==> src/rtl/eth_pkg.sv <==
`default_nettype none
// ============================================================================
// Module      : eth_pkg
// Description : Shared types and sizing helpers for the Ethernet TX frame
//               arbiter and its round-robin picker.
//               Contents:
//                 arb_state_t    - arbiter FSM state encoding (IDLE, XFER)
//                 grant_width()  - index width for N ports, never below 1
//                 GRANT_WIDTH    - index width for the default 4-port build
// Revision    : 1.0 - initial release
// ============================================================================
package eth_pkg;

    typedef enum logic [0:0] {
        IDLE = 1'b0,
        XFER = 1'b1
    } arb_state_t;

    // A one-port build still needs a 1-bit index so ports never collapse
    // to zero width.
    function automatic int grant_width(input int n);
        return (n > 1) ? $clog2(n) : 1;
    endfunction

    localparam int DEFAULT_NUM_PORTS = 4;
    localparam int GRANT_WIDTH       = grant_width(DEFAULT_NUM_PORTS);

endpackage
`default_nettype wire

==> src/rtl/eth_tx_frame_arbiter_rr_select.sv <==
`default_nettype none
// ============================================================================
// Module      : rr_select
// Description : Combinational round-robin priority picker. Returns the first
//               asserted request found scanning upward from last+1, wrapping
//               modulo NUM_PORTS.
//               Ports:
//                 req  [NUM_PORTS]   in  request vector
//                 last [GRANT_WIDTH] in  most recently served index
//                 idx  [GRANT_WIDTH] out selected index (0 when none)
//                 any                out at least one request present
// Revision    : 1.0 - initial release
// ============================================================================
module rr_select #(
    parameter int NUM_PORTS   = 4,
    parameter int GRANT_WIDTH = 2
) (
    input  logic [NUM_PORTS-1:0]   req,
    input  logic [GRANT_WIDTH-1:0] last,
    output logic [GRANT_WIDTH-1:0] idx,
    output logic                   any
);

    int w_dist;
    int w_best;

    // Each requester's distance from last+1 in the circular order; the
    // smallest distance wins. This avoids indexing with a computed value.
    always_comb begin
        idx    = '0;
        any    = 1'b0;
        w_dist = 0;
        w_best = NUM_PORTS;
        for (int p = 0; p < NUM_PORTS; p++) begin
            if (req[p]) begin
                w_dist = (p + NUM_PORTS - 1 - int'(last)) % NUM_PORTS;
                if (w_dist < w_best) begin
                    w_best = w_dist;
                    idx    = GRANT_WIDTH'(p);
                    any    = 1'b1;
                end
            end
        end
    end

endmodule
`default_nettype wire

==> src/rtl/eth_tx_frame_arbiter.sv <==
`default_nettype none
// ============================================================================
// Module      : eth_tx_frame_arbiter
// Description : Frame-granular round-robin arbiter sharing one MAC TX
//               AXI-Stream input among NUM_PORTS sources. A granted port owns
//               the MAC until its tlast handshake. There is one idle
//               arbitration cycle between frames.
//               Ports:
//                 i_tx_clk, i_tx_reset         clock, sync active-high reset
//                 s_axis_tdata/tkeep/tvalid/tlast  packed per-port input
//                 s_axis_trdy                  per-port ready
//                 m_axis_*                     stream to the MAC
//                 o_grant                      currently granted port
//                 o_busy                       high while a frame is passed
//                 o_frame_cnt                  per-port saturating frame count
// Revision    : 1.0 - initial release
// ============================================================================
module eth_tx_frame_arbiter
    import eth_pkg::*;
#(
    parameter int DATA_WIDTH = 32,
    parameter int CTRL_WIDTH = DATA_WIDTH / 8,
    parameter int NUM_PORTS  = 4,
    parameter int CNT_WIDTH  = 16,
    localparam int GNT_WIDTH = grant_width(NUM_PORTS)
) (
    input  logic                            i_tx_clk,
    input  logic                            i_tx_reset,
    input  logic [NUM_PORTS*DATA_WIDTH-1:0] s_axis_tdata,
    input  logic [NUM_PORTS*CTRL_WIDTH-1:0] s_axis_tkeep,
    input  logic [NUM_PORTS-1:0]            s_axis_tvalid,
    input  logic [NUM_PORTS-1:0]            s_axis_tlast,
    output logic [NUM_PORTS-1:0]            s_axis_trdy,
    output logic [DATA_WIDTH-1:0]           m_axis_tdata,
    output logic [CTRL_WIDTH-1:0]           m_axis_tkeep,
    output logic                            m_axis_tvalid,
    output logic                            m_axis_tlast,
    input  logic                            m_axis_trdy,
    output logic [GNT_WIDTH-1:0]            o_grant,
    output logic                            o_busy,
    output logic [NUM_PORTS*CNT_WIDTH-1:0]  o_frame_cnt
);

    arb_state_t           r_state;
    arb_state_t           w_state_nxt;
    logic [GNT_WIDTH-1:0] r_grant;
    logic [GNT_WIDTH-1:0] r_last;
    logic [GNT_WIDTH-1:0] w_sel_idx;
    logic                 w_sel_any;
    logic                 w_done;
    logic [CNT_WIDTH-1:0] r_cnt [NUM_PORTS];

    rr_select #(
        .NUM_PORTS   (NUM_PORTS),
        .GRANT_WIDTH (GNT_WIDTH)
    ) u_rr_select (
        .req  (s_axis_tvalid),
        .last (r_last),
        .idx  (w_sel_idx),
        .any  (w_sel_any)
    );

    always_ff @(posedge i_tx_clk) begin
        if (i_tx_reset) begin
            r_state <= IDLE;
        end else begin
            r_state <= w_state_nxt;
        end
    end

    // Next state and the granted-port pass-through. In IDLE every output is
    // quiet so a frame can never start in the same cycle it is selected.
    always_comb begin
        w_state_nxt   = r_state;
        m_axis_tdata  = '0;
        m_axis_tkeep  = '0;
        m_axis_tvalid = 1'b0;
        m_axis_tlast  = 1'b0;
        s_axis_trdy   = '0;
        o_busy        = 1'b0;
        w_done        = 1'b0;
        case (r_state)
            IDLE: begin
                if (w_sel_any) begin
                    w_state_nxt = XFER;
                end
            end
            XFER: begin
                o_busy = 1'b1;
                for (int k = 0; k < NUM_PORTS; k++) begin
                    if (r_grant == GNT_WIDTH'(k)) begin
                        m_axis_tdata   = s_axis_tdata[k*DATA_WIDTH +: DATA_WIDTH];
                        m_axis_tkeep   = s_axis_tkeep[k*CTRL_WIDTH +: CTRL_WIDTH];
                        m_axis_tvalid  = s_axis_tvalid[k];
                        m_axis_tlast   = s_axis_tlast[k];
                        s_axis_trdy[k] = m_axis_trdy;
                    end
                end
                w_done = m_axis_tvalid & m_axis_trdy & m_axis_tlast;
                if (w_done) begin
                    w_state_nxt = IDLE;
                end
            end
            default: begin
                w_state_nxt = IDLE;
            end
        endcase
    end

    // Grant is captured only in IDLE, so it is frozen for the whole frame
    // regardless of tvalid gaps on the owning port.
    always_ff @(posedge i_tx_clk) begin
        if (i_tx_reset) begin
            r_grant <= '0;
            r_last  <= GNT_WIDTH'(NUM_PORTS - 1);
        end else begin
            if (r_state == IDLE && w_sel_any) begin
                r_grant <= w_sel_idx;
            end
            if (w_done) begin
                r_last <= r_grant;
            end
        end
    end

    always_ff @(posedge i_tx_clk) begin
        if (i_tx_reset) begin
            for (int k = 0; k < NUM_PORTS; k++) begin
                r_cnt[k] <= '0;
            end
        end else if (w_done) begin
            for (int k = 0; k < NUM_PORTS; k++) begin
                if (r_grant == GNT_WIDTH'(k) && r_cnt[k] != {CNT_WIDTH{1'b1}}) begin
                    r_cnt[k] <= r_cnt[k] + 1'b1;
                end
            end
        end
    end

    assign o_grant = r_grant;

    generate
        for (genvar g = 0; g < NUM_PORTS; g++) begin : g_cnt
            assign o_frame_cnt[g*CNT_WIDTH +: CNT_WIDTH] = r_cnt[g];
        end
    endgenerate

endmodule
`default_nettype wire

==> config.mk <==
export PLATFORM = ihp-sg13g2
export DESIGN_NAME = eth_tx_frame_arbiter
export DESIGN_NICKNAME = d
export VERILOG_FILES = /design/src/rtl/eth_pkg.sv /design/src/rtl/eth_tx_frame_arbiter_rr_select.sv /design/src/rtl/eth_tx_frame_arbiter.sv
export SDC_FILE = /design/constraint.sdc
export NUM_CORES = 1
export LEC_CHECK = 0
export BUFFER_PORTS_ARGS = -buffer_cell sg13g2_buf_4
export CAP_MARGIN = 5
export CORE_UTILIZATION = 45
export CTS_BUF_LIST = sg13g2_buf_2 sg13g2_buf_4 sg13g2_buf_8
export CTS_CLUSTER_DIAMETER = 120
export DETAILED_ROUTE_END_ITERATION = 7
export HOLD_SLACK_MARGIN = 0.02
export PLACE_DENSITY = 0.79
export SLEW_MARGIN = 20
export SYNTH_ARGS = -nofsm -noshare
export SYNTH_HDL_FRONTEND = slang
export SYNTH_SLANG_ARGS = --single-unit
==> constraint.sdc <==
create_clock -name i_tx_clk -period 1.2 [get_ports i_tx_clk]
set_input_delay 0 -clock i_tx_clk [delete_from_list [all_inputs] [get_ports i_tx_clk]]
set_output_delay 0 -clock i_tx_clk [all_outputs]
set_load 0.01 [all_outputs]
Word-level counts from Yosys, hierarchy flattened
Memory sizes are Yosys's and may differ from the RTL's.
Cells that the tools add are included.
W data, S select, Z words.
Cells by class
  $add $sub $neg: 8
  magnitude comparators: 4
  equality and inequality tests: 7
  mux-type cells: 74
  bitwise gates (word level): 11
  reductions and logical operators: 10
Operators with widths (count)
  $mux W32: 11
  $lt A3 B32 Y1: 3
  $add A16 B1 Y16 const B: 4
  $mux W16: 4
  $ne A16 B16 Y1 const B: 4
  $mux W1: 47
  $mux W4: 6
  $sub A3 B2 Y4 const A: 3
  $mux W2: 5
  $reduce_or A2 Y1: 4
  $and A1 B1 Y1: 6
  $logic_and A1 B1 Y1: 5
  $eq A2 B2 Y1 const B: 2
  $lt A3 B4 Y1 const B: 1
  $or A1 B1 Y1: 4
  $sub A2 B2 Y3 const A: 1
  $eq A2 B1 Y1 const B: 1
  $logic_not A2 Y1: 1
  $pmux W1 S2: 1
  $not A1 Y1: 1
Word-level totals
  register bits: 5
  bits in writable memories: 64
  bits of input ports: 155
  output and inout bits: 109
  logic and storage cells: 118
  memories: 1
Memory list
  r_cnt: words 4, bits a word 16, rd ports 4, clocked after Yosys merged registers in 0, write ports 4, RTL line eth_tx_frame_arbiter.sv:51  | logic [CNT_WIDTH-1:0] r_cnt [NUM_PORTS];

Logic depth before layout (Yosys ltp)
Gate-level depths: netlist (run 1).
  word-level depth: 17
  mapped depth: 8
  depth with buffers taken out: 5

Cells and area by module
From an unflattened synthesis (run 1), not the netlist that was laid out.
Unflattened totals
  cells, all modules: 552
  area, all modules: 9208.0 sq um
Modules (own cells, without submodules)
  eth_tx_frame_arbiter: times used 1, cells each 537, area an instance 9057.4 sq um, seq. area each 3380.2 sq um
  rr_select: times used 1, cells each 15, area an instance 150.6 sq um, seq. area each 0.0 sq um

Least setup slack after synthesis (run 1)
OpenSTA, ideal clock, no wires.
  kind: flip-flop to flip-flop
  start: memory r_cnt[0][0]
  end: memory r_cnt[0][5]
  setup time: 0.127 ns
  arrival: 1.139 ns
  required time: 1.073 ns
  setup slack: -0.066 ns
  cell stages (with the launch flop): 8
  buffers on the path: 2
  period minus slack after synthesis: 1.266 ns
  cell sequence: dfrbpq_1 -> buf_8 -> nand4_1 -> nor4_2 -> or3_1 -> buf_8 -> or3_2 -> a21oi_2
RTL lines (RTL line)
  start, declared: eth_tx_frame_arbiter.sv:51

==> results.sh, run 1 <==
export IMPL_status="finished with violations"
export IMPL_violations="max-fanout violations, negative setup slack"
export IMPL_setup_violations=16
export IMPL_taps=0
export IMPL_slew_headroom=0.907
export IMPL_syn_to_final_growth_pct=69.9
export IMPL_clock_sinks=69
export IMPL_worstPathArrival_ns=1.40
export IMPL_max_vdd_ir_drop_mv=11.6
export IMPL_final_setup_skew_ns=0.00710
export IMPL_die_h_um=177
export IMPL_first_pass_iters=4
export IMPL_vias=5740
export IMPL_setup_tns_final_ns=-0.611
export IMPL_crit_required_ns=1.31
export IMPL_synth_flop_cell="dfrbpq_1"
export IMPL_htree_levels=4
export IMPL_drt_iter0_drc=367
export IMPL_cts_buffers=17
export IMPL_clk_pin_slew_worst_paths_ns=0.03
export IMPL_multiInputGateArea_mm2=0.00546
export IMPL_fp_dieArea_mm2=0.0313
export IMPL_initial_core_util=0.458
export IMPL_synth_cell_types=37
export IMPL_holdWs_ns=0.0192
export IMPL_antenna_found_initial=0
export IMPL_p_total_mw=6.20
export IMPL_maxCapViolCount=0
export IMPL_register_area_mm2=0.00340
export IMPL_placed_area_mm2=0.0140
export IMPL_insertion_delay_ns=0.23
export IMPL_place_inst=949
export IMPL_io_buffers=263
export IMPL_synthCells=538
export IMPL_final_area_mm2=0.0154
export IMPL_grt_pass1_vias=5805
export IMPL_detail_route_wirelength_um=30200
export IMPL_utilization=0.778
export IMPL_drt_wirelength_per_cell_um=29.8
export IMPL_worstSetupPathType="reg2reg"
export IMPL_stdcell_count=1012
export IMPL_drive_above_1_share=0.389
export IMPL_synth_seq_cells=69
export IMPL_core_area_mm2=0.0198
export IMPL_antenna_cells=0
export IMPL_end_kind="register"
export IMPL_powerDensity_mw_per_mm2=402
export IMPL_clock_path_buffers=2
export IMPL_slew_viol_final=0
export IMPL_grt_max_degree=17
export IMPL_grt_overflow=0
export IMPL_track_usage=0.125
export IMPL_rsz0062_at_grt="yes"
export IMPL_drc_errors=0
export IMPL_avgSynthCellArea_um2=16.9
export IMPL_seq_area_frac_synth=0.373
export IMPL_rows=37
export IMPL_io_pin_count=264
export IMPL_vias_per_cell=5.67
export IMPL_place_ws_ns=-0.111
export IMPL_fillers=805
export IMPL_min_period_ns=1.29
export IMPL_drv_fanout=1
export IMPL_gp_congestion=0.657
export IMPL_hold_class="in2reg"
export IMPL_hold_viol=0
export IMPL_dp_hpwl_um=24200
export IMPL_yosysWarnings=1
export IMPL_finalNetCount=1154
export IMPL_die_w_um=177
export IMPL_cts_tree="done"
export IMPL_crit_path_start_kind="register"
export IMPL_syn_area_mm2=0.00907
export IMPL_root_buffer="buf_8"
export IMPL_worst_pin_slew_ns=0.233
export IMPL_fmax_mhz=775
export IMPL_grt_pass1_wl_um=43500
export IMPL_ant_nets=0
export IMPL_finalCritPeriodShare=1.08
export IMPL_worstPathMaxFanout=4
export IMPL_p_leak_nw=417
export IMPL_timing_final_ws_setup_ns=-0.0902
## synth_stat cells, types with 5 or more instances
library cell  count  area, um2
a21oi_1           9       81.6
and2_1           46        417
and3_1            5       63.5
and4_1            7        102
buf_1            27        196
buf_2            14        127
dfrbpq_1         69       3380
inv_1            25        136
mux2_1            9        163
mux4_1           37       1410
nand2_1          18        131
nand2b_1          8       72.6
nand3_1          16        145
nand3b_1          5       63.5
nand4_1          21        229
nor2_1           55        399
nor2b_1          12        109
nor3_1           26        236
nor4_1           28        305
o21ai_1          24        218
or2_1            14        127
xnor2_1          34        494
## critical path, stage by stage, from the launching register on
cell and delay [ns]:
dfrbpq_2 0.19, mux2_1 0.16, nand4_1 0.18, buf_4 0.14, buf_8 0.08, or2_1 0.13
buf_1 0.09, nor4_2 0.09, mux2_1 0.12
## layout make-up
| class | instances | area share |
|---|---|---|
| tie cells | 69 | 0.0325 |
| clock buffers | 21 | 0.0284 |
| repair buffers | 419 | 0.352 |
| multi-input cells | 398 | 0.354 |
| inverters | 25 | 0.00883 |
| flip-flops and latches | 69 | 0.220 |
| clock inverters | 11 | 0.00389 |
## cell families after synthesis
family	after synthesis	share of synthesized area
mux	47	0.176
buf+inv	70	0.0610
xor+xnor	36	0.0576
flops	69	0.373
other cells	1	0.000800
simple gates	274	0.287
compound gates	41	0.0448
## per-layer routing
layer	routed length [um]	share of wire	vias to the layer above	GRT usage
Metal5	4	0.00013	-	0
Metal4	1280	0.042	2	0.00477
Metal1	-	-	2881	-
Metal2	17400	0.58	2675	0.339
Metal3	11500	0.38	182	0.174
## what timing repair did
action | CTS | global route
pin swaps | 5 | 41
gates resized for setup | 58 | 45
setup buffers | 5 | 25
setup endpoints to repair | 71 | 94
hold endpoints to repair | 5 | 1
hold buffers | 3 | 1
## cell usage in the layout (no fill, tap or decap), types with 6 or more instances in the layout
cell type  synthesis  final
buf_4              0    277
buf_1             27    104
tiehi              1     69
dfrbpq_1          69     60
nor2_1            55     51
and2_1            46     45
mux4_1            37     37
inv_1             25     36
buf_8              4     36
xnor2_1           34     34
nor4_2             4     27
o21ai_1           24     24
nand4_1           21     21
buf_2             14     20
nor3_1            26     18
nand2_1           18     18
nand3_1           16     16
or2_1             14     13
nor2b_1           12     12
mux2_1             9      9
dfrbpq_2           0      9
nand2b_1           8      8
a21oi_1            9      8
nor3_2             0      8
and4_1             7      6
## where the power goes
part,switching [mW],internal (mW)
registers,0.0105,3.13
clock network,0.711,1.12
logic,0.444,0.785
## registers in the layout, summed over array words and instances, names as in the netlist
| name | flops |
|---|---|
| o_grant | 2 |
| r_cnt | 64 |
| r_last | 2 |
| r_state | 1 |
## worst paths after layout
kind	start	slack, ns	cells after the start	end
max	o_grant[0]	-0.09	8	r_cnt[1][11]
min	s_axis_tvalid[3]	0.02	3	o_grant[1]
max reg2reg	o_grant[0]	-0.09	8	r_cnt[1][11]
min reg2reg	r_cnt[1][15]	0.33	2	r_cnt[1][15]
(Power assumes the default switching activity.)
==> run 2: changes to the inputs <==
ABC_AREA = 1   (was not set)
CORE_UTILIZATION = 44   (was 45)
==> results.sh, run 2 <==
export IMPL_status="finished with violations"
export IMPL_violations="max-fanout violations, negative setup slack"
export IMPL_worstPathArrival_ns=1.84
export IMPL_layout_common_cells="258 x buf_4, 157 x buf_1, 126 x nand3_1, 77 x a22oi_1, 70 x nand2_1"
export IMPL_ant_nets=0
export IMPL_crit_required_ns=1.30
export IMPL_setup_violations=101
export IMPL_crit_path_start_kind="register"
export IMPL_drt_iter0_drc=694
export IMPL_insertion_delay_ns=0.23
export IMPL_r2r_cells=11
export IMPL_initial_core_util=0.451
export IMPL_maxCapViolCount=0
export IMPL_end_kind="register"
export IMPL_clock_path_buffers=2
export IMPL_antenna_cells=0
export IMPL_slew_headroom=0.908
export IMPL_max_vdd_ir_drop_mv=14.7
export IMPL_rows=36
export IMPL_gp_congestion=0.665
export IMPL_htree_levels=4
export IMPL_clock_sinks=69
export IMPL_slew_viol_final=0
export IMPL_hold_path_startpoint="s_axis_tvalid[3]"
export IMPL_drive_above_1_share=0.371
export IMPL_cts_buffers=17
export IMPL_drt_wirelength_per_cell_um=31.3
export IMPL_worstSetupPathType="reg2reg"
export IMPL_whs_endpoint="o_grant[0]"
export IMPL_finalCritPeriodShare=1.44
export IMPL_synth_top_area_frac=0.397
export IMPL_io_pin_count=264
export IMPL_holdWs_ns=0.0561
export IMPL_largest_register="r_cnt"
export IMPL_synth_cell_types=25
export IMPL_yosysWarnings=1
export IMPL_dr_wl_metal3_um=14300
export IMPL_clk_pin_slew_worst_paths_ns=0.03
export IMPL_dp_hpwl_um=25000
export IMPL_syn_to_final_growth_pct=88.1
export IMPL_fp_dieArea_mm2=0.0303
export IMPL_ff2ff_setup_slack_ns=-0.53
export IMPL_powerDensity_mw_per_mm2=391
export IMPL_die_w_um=174
export IMPL_synthTopCellsByCount="126 x nand3_1, 77 x a22oi_1, 71 x nand2_1"
export IMPL_root_buffer="buf_8"
export IMPL_grt_max_degree=17
export IMPL_layout_commonest_cell="buf_4"
export IMPL_synth_seq_cells=69
export IMPL_detail_route_wirelength_um=36800
export IMPL_worstPathMaxFanout=6
export IMPL_track_usage=0.140
export IMPL_yosysMostFrequentCell="nand3_1"
export IMPL_timing_final_ws_setup_ns=-0.534
export IMPL_cts_tree="done"
export IMPL_avgSynthCellArea_um2=13.7
export IMPL_largest_register_ffs=64
export IMPL_vias_per_cell=6.12
export IMPL_drc_errors=0
export IMPL_vias=7184
export IMPL_wl_metal2_um=18600
export IMPL_hold_class="in2reg"
export IMPL_fmax_mhz=577
export IMPL_die_h_um=174
export IMPL_grt_pass1_vias=6449
export IMPL_min_period_ns=1.73
export IMPL_seq_area_frac_synth=0.397
export IMPL_synth_flop_cell="dfrbpq_1"
export IMPL_core_area_mm2=0.0189
export IMPL_worst_pin_slew_ns=0.229
export IMPL_antenna_found_initial=0
export IMPL_first_pass_iters=5
export IMPL_drv_fanout=1
export IMPL_rsz0062_at_grt="yes"
export IMPL_ys_top_cells_by_area="dfrbpq_1 40%, nand3_1 13%, a22oi_1 9.8%"
export IMPL_synthCells=620
export IMPL_wl_metal4_um=3760
export IMPL_worstReg2RegStart="r_cnt[2][3]"
export IMPL_yosysTopAreaCell="dfrbpq_1"
export IMPL_grt_overflow=0
export IMPL_routed_top_layer="Metal5"
export IMPL_finalNetCount=1316
export IMPL_io_buffers=263
export IMPL_taps=0
export IMPL_grt_pass1_wl_um=48100
export IMPL_final_setup_skew_ns=0.0119
export IMPL_syn_area_mm2=0.00851
export IMPL_r2r_end="r_cnt[2][12]"
export IMPL_utilization=0.848
export IMPL_p_leak_nw=368
export IMPL_hold_viol=0
export IMPL_whs_path_depth=4
-- run 2: how the worst max path moves through the flow --
stage	endpoint	cells after the start	startpoint
after floorplan	r_cnt[1][10]	12	r_cnt[1][1]
after global placement	r_cnt[0][2]	11	r_cnt[0][0]
after detailed placement	r_cnt[2][3]	13	o_grant[1]
after CTS	r_cnt[0][5]	11	r_cnt[0][0]
after global routing	r_cnt[2][12]	11	r_cnt[2][3]
final	r_cnt[2][12]	11	r_cnt[2][3]
-- run 2: layout make-up --
type	count	area (um2)
Multi-Input combinational cell	462	4620
Tie cell	69	501
Clock inverter	11	59.9
Sequential cell	69	3410
Timing Repair Buffer	497	6710
Inverter	45	274
Fill cell	643	2860
Clock buffer	21	437
-- run 2: critical path: stages (launching register included) --
cell and delay (ns):
dfrbpq_2 0.21, inv_4 0.04, nor3_2 0.13, nand4_1 0.18, nor3_2 0.12, nand4_1 0.23
nor3_2 0.15, nand3_1 0.17, buf_2 0.14, buf_8 0.09, nand3_1 0.05, nand2_1 0.09
-- run 2: kinds of logic after synthesis --
group                  count (synthesis)  synth area share
XOR/XNOR                              33            0.0563
flip-flops                            69             0.397
buffers and inverters                 88            0.0734
AO/OA/AOI/OAI                        152             0.180
other                                  1          0.000853
AND/OR/NAND/NOR                      277             0.292
-- run 2: timing repair --
item,in CTS,in global routing
resized for setup,109,69
hold endpoints to repair,2,0
cloned,0,0
setup endpoints to repair,100,102
hold buffers,1,0
pin swaps,56,57
setup buffers,69,24
-- run 2: layer usage --
metal | GRT usage | vias up
Metal2 | 0.376 | 3358
Metal5 | 0 | -
Metal3 | 0.194 | 522
Metal1 | - | 3291
Metal4 | 0.0121 | 13
-- run 2: report_power, final --
part	total, mW	internal, mW	switching (mW)
combinational	1.30	0.755	0.548
clock	1.82	1.12	0.704
sequential	3.13	3.12	0.00953
total	6.26	5.00	1.26
-- run 2: metrics by stage --
| step | cells | TNS, ns | area (um2) | power [mW] | setup slack [ns] |
|---|---|---|---|---|---|
| final | 1174 | -33.50 | 16000 | 6.26 | -0.534 |
| after global routing | 1174 | -43.27 | 16000 | 6.44 | -0.642 |
| after CTS | 1172 | -20.75 | 15500 | 6.01 | -0.380 |
| after detailed placement | 1084 | -23.14 | 13900 | 4.05 | -0.362 |
| after global placement | 1084 | -16.98 | 13900 | 4.02 | -0.270 |
| after floorplan | 688 | -30.15 | 9060 | 3.47 | -0.526 |
==> run 3: changes to the inputs <==
CORE_UTILIZATION = 31   (was 44)
PLACE_DENSITY = not set   (was 0.79)
==> results.sh, run 3 (same netlist as run 2, synthesis figures left out) <==
export IMPL_hold_class="in2reg"
export IMPL_root_buffer="buf_8"
export IMPL_core_area_mm2=0.0268
export IMPL_finalNetCount=1288
export IMPL_dp_hpwl_um=23600
export IMPL_cts_tree="done"
export IMPL_vias_per_cell=5.24
export IMPL_htree_levels=4
export IMPL_slew_headroom=0.915
export IMPL_clock_sinks=69
export IMPL_fmax_mhz=646
export IMPL_dr_wl_metal3_um=13900
export IMPL_finalCritPeriodShare=1.29
export IMPL_holdWs_ns=0.113
export IMPL_p_leak_nw=850
export IMPL_die_w_um=201
export IMPL_placed_area_mm2=0.0139
export IMPL_stdcell_count=1146
export IMPL_min_period_ns=1.55
export IMPL_crit_path_start_kind="register"
export IMPL_place_inst=1082
export IMPL_p_total_mw=6.10
export IMPL_wl_metal2_um=14400
export IMPL_worstPathArrival_ns=1.66
export IMPL_end_kind="register"
export IMPL_ant_nets=0
export IMPL_max_stage_delay_ns=0.19
export IMPL_clk_pin_slew_worst_paths_ns=0.03
export IMPL_drt_iter0_drc=332
export IMPL_place_ws_ns=-0.410
export IMPL_powerDensity_mw_per_mm2=393
export IMPL_worstPathCellList="nand2_2, nor3_2, nand4_1, nor3_2, nand4_1, buf_2, nor3_2, nand3_1, nand2_2, buf_8, nand3_1, nand2_1"
export IMPL_rows=43
export IMPL_grt_pass1_vias=5950
export IMPL_timing_final_ws_setup_ns=-0.348
export IMPL_violations="max-fanout violations, negative setup slack"
export IMPL_cts_buffers=17
export IMPL_status="finished with violations"
export IMPL_drv_fanout=1
export IMPL_rsz0062_at_grt="yes"
export IMPL_io_pin_count=264
export IMPL_track_usage=0.0920
export IMPL_max_vdd_ir_drop_mv=7.63
export IMPL_insertion_delay_ns=0.23
export IMPL_drt_wirelength_per_cell_um=25.3
export IMPL_largest_register="r_cnt"
export IMPL_layout_common_cells="261 x buf_4, 130 x buf_1, 126 x nand3_1, 77 x a22oi_1, 70 x nand2_1"
export IMPL_critPathSlowestCell="dfrbpq_2"
export IMPL_fp_dieArea_mm2=0.0403
export IMPL_antenna_found_initial=0
export IMPL_hold_viol=0
export IMPL_grt_overflow=0
export IMPL_grt_max_degree=17
export IMPL_cp_common_cell="nor3_2"
export IMPL_antenna_cells=0
export IMPL_worstPathMaxFanout=6
export IMPL_taps=0
export IMPL_crit_required_ns=1.31
export IMPL_syn_to_final_growth_pct=82.1
export IMPL_grt_pass1_wl_um=42100
export IMPL_die_h_um=201
export IMPL_drc_errors=0
export IMPL_largest_register_ffs=64
export IMPL_io_buffers=263
export IMPL_worst_pin_slew_ns=0.213
export IMPL_layout_commonest_cell="buf_4"
export IMPL_vias=6005
export IMPL_fillers=1470
export IMPL_initial_core_util=0.317
export IMPL_first_pass_iters=4
export IMPL_clock_path_buffers=2
export IMPL_wl_metal4_um=720
export IMPL_gp_congestion=0.497
export IMPL_setup_violations=79
export IMPL_final_setup_skew_ns=0.00586
export IMPL_slew_viol_final=0
export IMPL_maxCapViolCount=0
export IMPL_final_area_mm2=0.0155
export IMPL_worstSetupPathType="reg2reg"
export IMPL_drive_above_1_share=0.374
export IMPL_detail_route_wirelength_um=29000
## run 3: stage by stage
step,TNS (ns),util
floorplan,-30.15,-
global placement,-24.54,0.520
detailed placement,-26.84,0.520
CTS,-19.21,0.570
global route,-30.22,0.577
finish,-18.68,0.577
## run 3: metal layers
| metal | track usage | up-vias | share of wire |
|---|---|---|---|
| Metal1 | - | 3230 | - |
| Metal2 | 0.226 | 2613 | 0.50 |
| Metal3 | 0.149 | 156 | 0.48 |
| Metal4 | 0 | 6 | 0.025 |
| Metal5 | 0 | - | 0.0022 |
## run 3: worst paths after layout
path / from / end / slack [ns] / depth (start not counted)
max: r_cnt[3][1] / r_cnt[3][12] / -0.35 / 12
min: s_axis_tvalid[3] / o_grant[1] / 0.11 / 5
max reg2reg: r_cnt[3][1] / r_cnt[3][12] / -0.35 / 12
min reg2reg: r_cnt[2][13] / r_cnt[2][13] / 0.31 / 2
## run 3: what timing repair did
action | CTS | global route
hold buffers | 1 | 0
setup endpoints to repair | 100 | 103
hold endpoints to repair | 2 | 0
setup buffers | 31 | 12
resized for setup | 108 | 37
pin swaps | 61 | 33
## run 3: critical path: cells and delay by family, from the launching register on
family | cells | cell delay, ns
buf+inv | 2 | 0.21
flops | 1 | 0.19
simple gates | 10 | 1.02
## run 3: final cells by class
cell class	instances	area (um2)	share of cell area
Clock buffer	21	437	0.0282
Clock inverter	11	59.9	0.00386
Inverter	45	279	0.0180
Multi-Input combinational cell	462	4590	0.296
Sequential cell	69	3410	0.220
Tie cell	69	501	0.0323
Timing Repair Buffer	469	6220	0.402
## run 3: report_power, final
group | internal (mW) | switching [mW]
sequential | 3.12 | 0.00887
combinational | 0.675 | 0.469
clock | 1.12 | 0.701
total | 4.92 | 1.18
